**src/rtl/chunk_add_seq.sv**
```systemverilog
// Sequential N-bit adder/subtractor that reuses one CHUNK-bit adder slice,
// working from the least significant slice upward, one slice per cycle.
module chunk_add_seq #(
    parameter int unsigned CHUNK  = 16,
    parameter int unsigned CHUNKS = 4
) (
    input  logic                      clk,
    input  logic                      rst,
    input  logic                      start,
    input  logic                      sub,
    input  logic [CHUNK*CHUNKS-1:0]   a,
    input  logic [CHUNK*CHUNKS-1:0]   b,
    output logic                      busy,
    output logic                      done,
    output logic [CHUNK*CHUNKS-1:0]   sum,
    output logic                      cout,
    output logic                      ovf,
    output logic                      zero
);

    localparam int unsigned N    = CHUNK * CHUNKS;
    localparam int unsigned IdxW = (CHUNKS > 1) ? $clog2(CHUNKS) : 1;

    typedef enum logic [1:0] {StIdle, StRun, StDone} state_e;

    state_e            state_q, state_d;
    logic [N-1:0]      a_q, b_q, sum_q, sum_d;
    logic              carry_q, cout_q, ovf_q;
    logic [IdxW-1:0]   idx_q;
    logic              accept, last_slice;
    logic [CHUNK-1:0]  a_sl, b_sl, s_sl;
    logic              c_out, msb_cin;

    assign last_slice = (idx_q == IdxW'(CHUNKS - 1));

    // The single shared slice adder and its operand selection.
    always_comb begin
        a_sl = '0;
        b_sl = '0;
        for (int k = 0; k < CHUNKS; k++) begin
            if (idx_q == IdxW'(k)) begin
                a_sl = a_q[k*CHUNK +: CHUNK];
                b_sl = b_q[k*CHUNK +: CHUNK];
            end
        end
        {c_out, s_sl} = {1'b0, a_sl} + {1'b0, b_sl} + {{CHUNK{1'b0}}, carry_q};
        // Carry into the slice MSB, recovered from the MSB sum bit.
        msb_cin = s_sl[CHUNK-1] ^ a_sl[CHUNK-1] ^ b_sl[CHUNK-1];
    end

    always_comb begin
        sum_d = sum_q;
        for (int k = 0; k < CHUNKS; k++) begin
            if (idx_q == IdxW'(k)) begin
                sum_d[k*CHUNK +: CHUNK] = s_sl;
            end
        end
    end

    always_ff @(posedge clk) begin
        if (rst) begin
            state_q <= StIdle;
        end else begin
            state_q <= state_d;
        end
    end

    always_comb begin
        state_d = state_q;
        busy    = 1'b0;
        done    = 1'b0;
        accept  = 1'b0;
        unique case (state_q)
            StIdle: begin
                if (start) begin
                    state_d = StRun;
                    accept  = 1'b1;
                end
            end
            StRun: begin
                busy = 1'b1;
                if (last_slice) begin
                    state_d = StDone;
                end
            end
            StDone: begin
                done = 1'b1;
                if (start) begin
                    state_d = StRun;
                    accept  = 1'b1;
                end else begin
                    state_d = StIdle;
                end
            end
            default: state_d = StIdle;
        endcase
    end

    always_ff @(posedge clk) begin
        if (rst) begin
            a_q     <= '0;
            b_q     <= '0;
            sum_q   <= '0;
            carry_q <= 1'b0;
            cout_q  <= 1'b0;
            ovf_q   <= 1'b0;
            idx_q   <= '0;
        end else if (accept) begin
            a_q     <= a;
            b_q     <= sub ? ~b : b;
            carry_q <= sub;
            idx_q   <= '0;
        end else if (busy) begin
            sum_q   <= sum_d;
            carry_q <= c_out;
            if (last_slice) begin
                cout_q <= c_out;
                ovf_q  <= msb_cin ^ c_out;
            end else begin
                idx_q <= idx_q + 1'b1;
            end
        end
    end

    assign sum  = sum_q;
    assign cout = cout_q;
    assign ovf  = ovf_q;
    assign zero = (sum_q == '0);

endmodule
```
**config.mk**
```make
export PLATFORM = ihp-sg13g2
export DESIGN_NAME = chunk_add_seq
export DESIGN_NICKNAME = d
export VERILOG_FILES = /design/src/rtl/chunk_add_seq.sv
export SDC_FILE = /design/constraint.sdc
export NUM_CORES = 1
export LEC_CHECK = 0
export BUFFER_PORTS_ARGS = -buffer_cell sg13g2_buf_2
export CAP_MARGIN = 20
export CORE_MARGIN = 25
export CORE_UTILIZATION = 45
export CTS_BUF_LIST = sg13g2_buf_4
export DETAILED_ROUTE_END_ITERATION = 8
export PLACE_DENSITY = 0.67
export SLEW_MARGIN = 25
export SYNTH_ARGS = -nofsm -noshare
export SYNTH_HDL_FRONTEND = slang
export SYNTH_SLANG_ARGS = --single-unit
```
**constraint.sdc**
```tcl
create_clock -name clk -period 4.7 [get_ports clk]
set_input_delay 0.47 -clock clk [delete_from_list [all_inputs] [get_ports clk]]
set_output_delay 0.47 -clock clk [all_outputs]
set_load 0.01 [all_outputs]
```
**ihp-sg13g2_excerpts/config.mk**
```make
# Excerpt of ihp-sg13g2/config.mk
# A value set with ?= is a default, which the design's own settings replace.
export DONT_USE_CELLS += \
sg13g2_lgcp_1 \
sg13g2_sighold \
sg13g2_slgcp_1 \
sg13g2_dfrbp_2
export IO_PLACER_V ?= Metal2
export IO_PLACER_H ?= Metal3
export MIN_ROUTING_LAYER    ?= Metal2
export MAX_ROUTING_LAYER    ?= Metal5
```
**ihp-sg13g2_excerpts/tech.lef**
```lef
# Excerpt of ihp-sg13g2/lef/sg13g2_tech.lef
LAYER Metal2
  TYPE ROUTING ;
  DIRECTION VERTICAL ;
  PITCH 0.48 ;
  WIDTH 0.20 ;
END Metal2
LAYER Metal3
  TYPE ROUTING ;
  DIRECTION HORIZONTAL ;
  PITCH 0.42 ;
  WIDTH 0.20 ;
END Metal3
LAYER Metal4
  TYPE ROUTING ;
  DIRECTION VERTICAL ;
  PITCH 0.48 ;
  WIDTH 0.20 ;
END Metal4
LAYER Metal5
  TYPE ROUTING ;
  DIRECTION HORIZONTAL ;
  PITCH 0.42 ;
  WIDTH 0.20 ;
END Metal5
# Excerpt of ihp-sg13g2/lef/sg13g2_stdcell.lef
SITE CoreSite
  CLASS CORE ;
  SIZE 0.48 BY 3.78 ;
END CoreSite
```
**ihp-sg13g2_excerpts/setRC.tcl**
```tcl
# Excerpt of ihp-sg13g2/setRC.tcl
# kohm/um and pF/um, for estimates until the routed wires are extracted.
set_layer_rc -layer Metal2 -resistance 2.53519E-03 -capacitance 1.69121E-04
set_layer_rc -layer Metal3 -resistance 1.54329E-03 -capacitance 1.82832E-04
set_layer_rc -layer Metal4 -resistance 6.31424E-04 -capacitance 1.66454E-04
set_layer_rc -layer Metal5 -resistance 6.84051E-04 -capacitance 8.57431E-05
set_wire_rc -signal -resistance 2.07259E-03 -capacitance 1.73072E-04
set_wire_rc -clock -resistance 2.48603E-03 -capacitance 1.44812E-04
```
**ihp-sg13g2_excerpts/cells.lib**
```liberty
/* An excerpt, not the whole library; the values are those that the flow read. Cells: for some kinds
   of gate, the type with the most total area after synthesis. Some cells of the worst setup path
   after synthesis are included. Some of that path's arcs have their delay table, with only the
   index points near the path's slews and loads. Of an arc's conditions, only those that set its
   delay on the path are kept. Everything else is left out. */
/* ihp-sg13g2/lib/sg13g2_stdcell_typ_1p20V_25C.lib */
library (sg13g2_stdcell_typ_1p20V_25C) {
  delay_model : table_lookup;
  capacitive_load_unit (1,pf);
  leakage_power_unit : "1pW";
  time_unit : "1ns";
  voltage_unit : "1V";
  nom_temperature : 25;
  nom_voltage : 1.2;
  operating_conditions (sg13g2_stdcell_typ_1p20V_25C) {
    process : 1;
    temperature : 25;
    voltage : 1.2;
  }
  lu_table_template (TIMING_DELAY_7x7ds1) {
    variable_1 : input_net_transition;
    variable_2 : total_output_net_capacitance;
  }
  cell (sg13g2_a221oi_1) {
    area : 14.5152;
    pin (Y) {
      direction : "output";
      function : "!((A1*A2)+(B1*B2)+C1)";
      timing () {
        related_pin : "A1";
        timing_sense : negative_unate;
        timing_type : combinational;
        when : "(A2 * B1 * !B2 * !C1)";
        cell_rise (TIMING_DELAY_7x7ds1) {
          index_1 ("0.0186, 0.0966, 0.174");
          index_2 ("0.001, 0.0234");
          values ( \
            "0.10679, 0.30735", \
            "0.135137, 0.3378", \
            "0.154811, 0.360753" \
          );
        }
      }
    }
    pin (A1) {
      direction : "input";
      capacitance : 0.00296655;
    }
    pin (A2) {
      direction : "input";
      capacitance : 0.00300247;
    }
    pin (B1) {
      direction : "input";
      capacitance : 0.00292453;
    }
    pin (B2) {
      direction : "input";
      capacitance : 0.00302059;
    }
    pin (C1) {
      direction : "input";
      capacitance : 0.0028559;
    }
  }
  cell (sg13g2_and4_1) {
    area : 14.5152;
    pin (X) {
      direction : "output";
      function : "(A*B*C*D)";
      timing () {
        related_pin : "C";
        timing_sense : positive_unate;
        timing_type : combinational;
        cell_fall (TIMING_DELAY_7x7ds1) {
          index_1 ("0.0186, 0.0966");
          index_2 ("0.001, 0.0234");
          values ( \
            "0.072987, 0.131599", \
            "0.111721, 0.171103" \
          );
        }
      }
    }
    pin (A) {
      direction : "input";
      capacitance : 0.00236977;
    }
    pin (B) {
      direction : "input";
      capacitance : 0.00249579;
    }
    pin (C) {
      direction : "input";
      capacitance : 0.00249119;
    }
    pin (D) {
      direction : "input";
      capacitance : 0.00249915;
    }
  }
  cell (sg13g2_buf_4) {
    area : 14.5152;
    pin (X) {
      direction : "output";
      function : "A";
      timing () {
        related_pin : "A";
        timing_sense : positive_unate;
        timing_type : combinational;
        cell_rise (TIMING_DELAY_7x7ds1) {
          index_1 ("0.0186, 0.0966");
          index_2 ("0.001, 0.0936, 0.156");
          values ( \
            "0.0708627, 0.146472, 0.190494", \
            "0.112562, 0.189354, 0.233147" \
          );
        }
      }
    }
    pin (A) {
      direction : "input";
      capacitance : 0.00370215;
    }
  }
  cell (sg13g2_dfrbpq_1) {
    area : 48.9888;
    cell_leakage_power : 510.516;
    pin (Q) {
      direction : "output";
      function : "IQ";
      timing () {
        related_pin : "CLK";
        timing_sense : non_unate;
        timing_type : rising_edge;
        cell_rise (TIMING_DELAY_7x7ds1) {
          index_1 ("0.0186, 0.0966");
          index_2 ("0.001, 0.0234");
          values ( \
            "0.156312, 0.221556", \
            "0.193883, 0.259702" \
          );
        }
      }
    }
    pin (CLK) {
      direction : "input";
      capacitance : 0.00276968;
    }
    pin (D) {
      direction : "input";
      capacitance : 0.00141962;
    }
    pin (RESET_B) {
      direction : "input";
      capacitance : 0.00508666;
    }
    ff (IQ,IQN) {
      clear : "RESET_B'";
      clocked_on : "CLK";
      next_state : "D";
    }
  }
  cell (sg13g2_mux4_1) {
    area : 38.1024;
    cell_leakage_power : 464.975;
    pin (X) {
      direction : "output";
      function : "(A0*(!S0*!S1))+(A1*(S0*!S1))+(A2*(!S0*S1))+(A3*(S0*S1))";
      timing () {
        related_pin : "S1";
        timing_sense : negative_unate;
        timing_type : combinational;
        when : "(A0 * !A2 * !S0)";
        cell_fall (TIMING_DELAY_7x7ds1) {
          index_1 ("0.0966, 0.174");
          index_2 ("0.001, 0.0234");
          values ( \
            "0.14176, 0.220658", \
            "0.163474, 0.241906" \
          );
        }
      }
    }
    pin (A0) {
      direction : "input";
      capacitance : 0.0027824;
    }
    pin (A1) {
      direction : "input";
      capacitance : 0.00275974;
    }
    pin (A2) {
      direction : "input";
      capacitance : 0.00278105;
    }
    pin (A3) {
      direction : "input";
      capacitance : 0.00284281;
    }
    pin (S0) {
      direction : "input";
      capacitance : 0.00824878;
    }
    pin (S1) {
      direction : "input";
      capacitance : 0.00501805;
    }
  }
  cell (sg13g2_nand2_1) {
    area : 7.2576;
    cell_leakage_power : 81.2456;
    pin (Y) {
      direction : "output";
      function : "!(A*B)";
    }
    pin (A) {
      direction : "input";
      capacitance : 0.00288593;
    }
    pin (B) {
      direction : "input";
      capacitance : 0.00297812;
    }
  }
  cell (sg13g2_nand4_1) {
    area : 10.8864;
    pin (Y) {
      direction : "output";
      function : "!(A*B*C*D)";
      timing () {
        related_pin : "C";
        timing_sense : negative_unate;
        timing_type : combinational;
        cell_fall (TIMING_DELAY_7x7ds1) {
          index_1 ("0.0186, 0.0966, 0.174");
          index_2 ("0.001, 0.0234");
          values ( \
            "0.0791897, 0.257114", \
            "0.10484, 0.287102", \
            "0.122763, 0.31317" \
          );
        }
      }
    }
    pin (A) {
      direction : "input";
      capacitance : 0.00287103;
    }
    pin (B) {
      direction : "input";
      capacitance : 0.00301034;
    }
    pin (C) {
      direction : "input";
      capacitance : 0.00302907;
    }
    pin (D) {
      direction : "input";
      capacitance : 0.00299934;
    }
  }
  cell (sg13g2_nor2_1) {
    area : 7.2576;
    cell_leakage_power : 82.9235;
    pin (Y) {
      direction : "output";
      function : "!(A+B)";
    }
    pin (A) {
      direction : "input";
      capacitance : 0.00304068;
    }
    pin (B) {
      direction : "input";
      capacitance : 0.00291906;
    }
  }
  cell (sg13g2_o21ai_1) {
    area : 9.072;
    pin (Y) {
      direction : "output";
      function : "!((A1+A2)*B1)";
      timing () {
        related_pin : "B1";
        timing_sense : negative_unate;
        timing_type : combinational;
        when : "(!A1 * A2)";
        cell_rise (TIMING_DELAY_7x7ds1) {
          index_1 ("0.0186, 0.0966, 0.174");
          index_2 ("0.001, 0.0234");
          values ( \
            "0.0262113, 0.103863", \
            "0.049992, 0.147256", \
            "0.0625123, 0.18345" \
          );
        }
      }
    }
    pin (A1) {
      direction : "input";
      capacitance : 0.00337155;
    }
    pin (A2) {
      direction : "input";
      capacitance : 0.0033406;
    }
    pin (B1) {
      direction : "input";
      capacitance : 0.00320963;
    }
  }
  cell (sg13g2_xor2_1) {
    area : 14.5152;
    cell_leakage_power : 184.817;
    pin (X) {
      direction : "output";
      function : "(A^B)";
    }
    pin (A) {
      direction : "input";
      capacitance : 0.00574527;
    }
    pin (B) {
      direction : "input";
      capacitance : 0.00513561;
    }
  }
}
```
Word level (Yosys, flattened, before mapping)
Index checks and enable logic that the tools add are counted.

storage, ports and cells
  register bits after elaboration = 199
  logic and storage cells = 58

cells by class
  add/sub/neg operators = 3
  equality and inequality tests = 7
  mux-type cells = 19
  bitwise operators = 6
  reduce and logical (&&, ||, !) cells = 12

operators with widths
  kind                 count
  $mux 16              8
  $logic_not 64->1     1
  $mux 64              1
  $not 64->64          1
  $add 16x16->17       1
  $add 17x1->17        1
  $reduce_and 3->1     4
  $mux 1               7
  $eq 2x2->1 const B   3
  $pmux 2 s3           1
  $eq 2x1->1 const B   2
  $logic_not 2->1      2
  $mux 2               2
  $ne 2x2->1 const B   2
  $reduce_and 2->1     2
  $reduce_or 2->1      2
  $xor 1x1->1          3
  $add 2x1->2 const B  1
  $not 1->1            2
  $reduce_bool 2->1    1

Depth between registers and ports, before layout
  word-level depth = 10
  depth in mapped cells = 14
  gate-level depth less buffers = 9

Least setup slack after synthesis
OpenSTA, ideal clock, no wires.

  path type = register -> register
  from = register idx_q[1]
  to = register sum_q[46], in the netlist sum[46]
  arrival = 1795 ps
  setup slack = 2777 ps
  stages on the path, launching flop included = 14
  period minus slack after synthesis = 1923 ps
  cell sequence = dfrbpq_1 > buf_16 > buf_4 > buf_8 > buf_2 > mux4_1 > xor2_1 > and4_1 > buf_1 > a221oi_1 > or3_1 > buf_2 > nand4_1 > o21ai_1

on the way
  cells in the longest elaborated chain, start to end = 7
  elaborated cells on any way between the ends = 15
  classes of those cells = add/sub (2); eq/ne (3); mux (8); reduce/logical (2)

RTL lines
  what                    line  RTL
  from (decl)             29    logic [IdxW-1:0] idx_q;
  from (signal assigned)  120   idx_q <= idx_q + 1'b1;
  $logic_not 2->1         41    if (idx_q == IdxW'(k)) begin
  $mux 16 (4 in series)   41
  $add 16x16->17          46    {c_out, s_sl} = {1'b0, a_sl} + {1'b0, b_sl} + {{CHUNK{1'b0}}, carry_q};
  $add 17x1->17           46
  to (signal assigned)    114   sum_q <= sum_d;
  to (decl)               27    logic [N-1:0] a_q, b_q, sum_q, sum_d;

Several ways; a longest one is shown, not always the timed one.
A chain may end at the register's enable or synchronous reset.

Worst setup path after layout
  from = register idx_q[1]
  to = register ovf_q, in the netlist ovf

on the way
  cells in the longest elaborated chain, start to end = 10
  elaborated cells on any way between the ends = 18
  classes of those cells = add/sub (2); eq/ne (3); mux (8); bitwise (3); reduce/logical (2)

RTL lines
  what                       line  RTL
  $logic_not 2->1            41
  $mux 16 (4 in series)      41
  $add 16x16->17             46
  $add 17x1->17              46
  $xor 1x1->1 (2 in series)  48    msb_cin = s_sl[CHUNK-1] ^ a_sl[CHUNK-1] ^ b_sl[CHUNK-1];
  $xor 1x1->1                118   ovf_q <= msb_cin ^ c_out;
  to (signal assigned)       118
  to (decl)                  28    logic carry_q, cout_q, ovf_q;

Several ways; a longest one is shown, not always the timed one.

Use of the excerpt's cells after synthesis
cells by type
  cell              count  total area (um2)
  dfrbpq_1          199    9748.8
  nand2_1           210    1524.1
  nor2_1            175    1270.1
  mux4_1            32     1219.3
  xor2_1            79     1146.7
  o21ai_1           47     426.4
  nand4_1           6      65.3
  a221oi_1          2      29.0
  and4_1            2      29.0
  buf_4             2      29.0
  other types (22)  399    3755.7
  all cells         1153   19243.4

Slew, load and delay along the worst setup path after synthesis
OpenSTA, ideal clock, no wires.

start of the path
  path type = register -> register
  clock arrival at the launching flip-flop = 0.0000 ns

arc by arc
  cell      arc       transitions   input transition (ns)  fanout  output load (pF)  cell delay (ns)
  dfrbpq_1  CLK -> Q  rise -> rise  0.0000                 1       0.0173            0.1948
  buf_16    A -> X    rise -> rise  0.0798                 6       0.0483            0.0950
  buf_4     A -> X    rise -> rise  0.0286                 10      0.0734            0.1354
  buf_8     A -> X    rise -> rise  0.0880                 10      0.0531            0.1102
  buf_2     A -> X    rise -> rise  0.0422                 10      0.0480            0.1395
  mux4_1    S1 -> X   rise -> fall  0.1066                 3       0.0110            0.1798
  xor2_1    B -> X    fall -> fall  0.0646                 2       0.0081            0.1190
  and4_1    C -> X    fall -> fall  0.0745                 1       0.0022            0.1040
  buf_1     A -> X    fall -> fall  0.0225                 4       0.0115            0.0804
  a221oi_1  A1 -> Y   fall -> rise  0.0452                 4       0.0153            0.2449
  or3_1     A -> X    rise -> rise  0.2572                 1       0.0027            0.1603
  buf_2     A -> X    rise -> rise  0.0311                 4       0.0125            0.0797
  nand4_1   C -> Y    rise -> fall  0.0377                 1       0.0031            0.1024
  o21ai_1   B1 -> Y   fall -> rise  0.0892                 1       0.0014            0.0495

end of the path
  arrival = 1.7949 ns
  required time = 4.5720 ns
  setup slack = 2.7771 ns

==> metrics.md <==
| Metric | Value |
|---|---|
| Gate Count Post-Synth | 1153 |
| Yosys top cell by area | dfrbpq_1 |
| CP Capture Type | register |
| DP Wirelength | 36.8 mm |
| Share of layout cells above drive strength 1 | 0.155 |
| Hold crit path type | input pin to register |
| Peak VDD IR | 3.56 mV |
| Cts hold-fix bufs | 0 |
| CP Class | register to register |
| Post-synthesis sequential area ratio | 0.507 |
| CTS Root Cell | buf_4 |
| N_diodes | 0 |
| CTS Buf Count | 49 |
| Worst reg-to-reg path cell count | 11 |
| RSZ-0062 raised after global routing | false |
| # Taps | 0 |
| Hold slack | 0.247 ns |
| CP required | 4.98 ns |
| Clk buf depth | 3 |
| CP max stage delay | 0.38 ns |
| Multi-input gate area | 0.00863 mm² |
| TNS Setup | 0 ns |
| Clock Latency Late Sink | 0.39 ns |
| Worst path cell trace | buf_1 > buf_1 > mux4_1 > xor2_1 > and2_1 > nand3_1 > o21ai_1 > a221oi_1 > o21ai_1 > mux2_1 > a21oi_2 |
| CP Data Arrival Time | 3.14 ns |
| Status | complete, but fails checks |
| Via count | 8983 |
| Core box area | 0.0420 mm² |
| Syn-to-layout area delta | 20.7% |
| Die Width | 257 µm |
| Clock transition at path regs | 0.06 ns |
| Worst-path cell with the longest stage delay | o21ai_1 |
| # port buffers | 200 |
| Synth Warn # | 1 |
| WP buf/inv | 2 |
| Tightest Pin Transition | 0.445 ns |
| WL/cell | 27.4 µm |
| Post-CTS Setup Bufs | 0 |
| Crit path max-delay family | compound AO/OA/AOI/OAI gates |
| Final setup fails | 0 |
| Main synth FF type | dfrbpq_1 |
| Initial antenna violation count | 0 |
| Vias in the first global route | 9430 |
| Die area | 0.0659 mm² |
| Tcrit/Tclk final | 0.610 |
| H-tree levels | 5 |
| Vias per cell | 5.53 |
| Placed inst area | 0.0225 mm² |
| Wl on Metal2 | 23.4 mm |
| # DRC | 0 |
| CTS sink cnt | 199 |
| First-pass GRT wire length | 66.8 mm |
| Synthesized area per cell | 16.7 µm² |
| Post-Synthesis Cell Area | 0.0192 mm² |
| Synth Register Bits | 199 |
| Ports | 201 |
| Clk_skew | 0.0135 ns |
| Starting Density | 0.458 |
| Final #Nets | 1752 |
| Most common cell after layout, fill and taps aside | nand2_1 |
| 1st-pass router iterations | 4 |
| Util after Layout | 0.553 |
| Slew HR | 0.823 |
| DRT antenna net count | 0 |
| Final worst path period need | 2.87 ns |
| WL Metal3 | 20.2 mm |
| Starting DRT DRC Count | 496 |
| Max Cap Viol | 0 |
| Die height | 257 µm |
| Hold depth | 3 |
| Worst path depth | 11 |
| Fin area | 0.0232 mm² |
| Top post-synthesis cells by area | dfrbpq_1 (51%), nand2_1 (7.9%), nor2_1 (6.6%) |
| Storage cell area | 0.00975 mm² |
| Top cell type's share of synthesized area | 0.507 |
| TritonCTS clock tree | built |
| Largest net degree at the start of global routing | 17 |
| Maximum clock rate | 349 MHz |
| Violated checks | fanout limit |
| Final Max Tran Viols | 0 |
| Fillers | 2369 |
| Power Dens Cells | 158 mW/mm² |
| CTS resizes | 0 |
| P_leak | 1270 nW |
| Placement Rows | 54 |
| Grt ovf | 0 |
| GRT Overall Usage | 0.0889 |
| Final Total Pwr | 3.66 mW |
| Distinct cell type count after synthesis | 32 |
| Routability Congestion | 0.547 |
| Max-fanout violation count | 1 |
| Startpoint types | register |
| Most frequent cells in the layout | nand2_1 (210), buf_2 (200), dfrbpq_1 (199), tiehi (199), nor2_1 (175) |
| Metal4 WL post-DR | 823 µm |
| Crit-path max FO | 8 |
| Total wire length | 44.5 mm |
| Final hold vios | 0 |
## synthesized netlist by cell type, types with 2 or more instances
library cell	n
nor3_1	77
nand2b_1	5
buf_8	3
nor2_1	175
inv_1	10
o21ai_1	47
a21o_1	4
a21oi_1	118
nand4_1	6
buf_16	2
buf_1	80
nand2_1	210
a22oi_1	3
nor4_1	18
or3_1	2
mux4_1	32
nand3_1	18
mux2_1	5
buf_2	4
or2_1	7
dfrbpq_1	199
a221oi_1	2
xnor2_1	15
and4_1	2
a21oi_2	2
nor2b_1	3
buf_4	2
and2_1	20
xor2_1	79
## logic make-up after synthesis
kind of cell / share of synthesized area
AND/OR/NAND/NOR: 0.224
flip-flops: 0.507
AO/OA/AOI/OAI: 0.0851
buffers and inverters: 0.0448
XOR/XNOR: 0.0709
multiplexers: 0.0681
other: 0.000377
## routing by layer
| layer | part of all wire | GRT usage | vias to the layer above |
|---|---|---|---|
| Metal5 | 0 | 0 | - |
| Metal4 | 0.019 | 0.00126 | 0 |
| Metal3 | 0.46 | 0.145 | 111 |
| Metal2 | 0.53 | 0.217 | 4069 |
| Metal1 | - | - | 4803 |
## metrics by stage
stage                     setup slack, ns  instances
final                                1.83       1625
after global placement               1.95       1569
after detailed placement             1.90       1569
after floorplan                      2.78       1351
after CTS                            1.87       1625
after global routing                 1.64       1625
## worst register-to-register path: stages, from the launching register on
cell and delay [ns]:
dfrbpq_1 0.25, buf_1 0.23, buf_1 0.34, mux4_1 0.37, xor2_1 0.15, and2_1 0.13, nand3_1 0.08, o21ai_1 0.38
a221oi_1 0.30, o21ai_1 0.24, mux2_1 0.22, a21oi_2 0.06
## worst paths after layout
kind	startpoint	to	slack, ns
worst min register to register	a_q[13]	a_q[13]	0.30
worst max register to register	idx_q[1]	ovf	1.83
worst min-delay path	a[13]	a_q[13]	0.25
worst max-delay path	idx_q[1]	ovf	1.83
## registers in the layout (all words and copies together) (netlist names)
| register | flops |
|---|---|
| a_q | 64 |
| b_q | 64 |
| sum | 64 |
| idx_q | 2 |
| state_q | 2 |
| carry_q | 1 |
| cout | 1 |
| ovf | 1 |
## power breakdown
group / switching, mW / internal, mW
combinational: 0.258 / 0.179
sequential: 0.0433 / 2.40
clock: 0.396 / 0.387
## final cells by class
cell class,count,share of cell area
clock buffer,49,0.0306
clock inverter,7,0.00164
inverter,10,0.00234
tie,199,0.0622
sequential,199,0.420
multi-input combinational,852,0.371
timing repair buffer,309,0.112
Note: power is estimated with default switching activity, not from simulation.
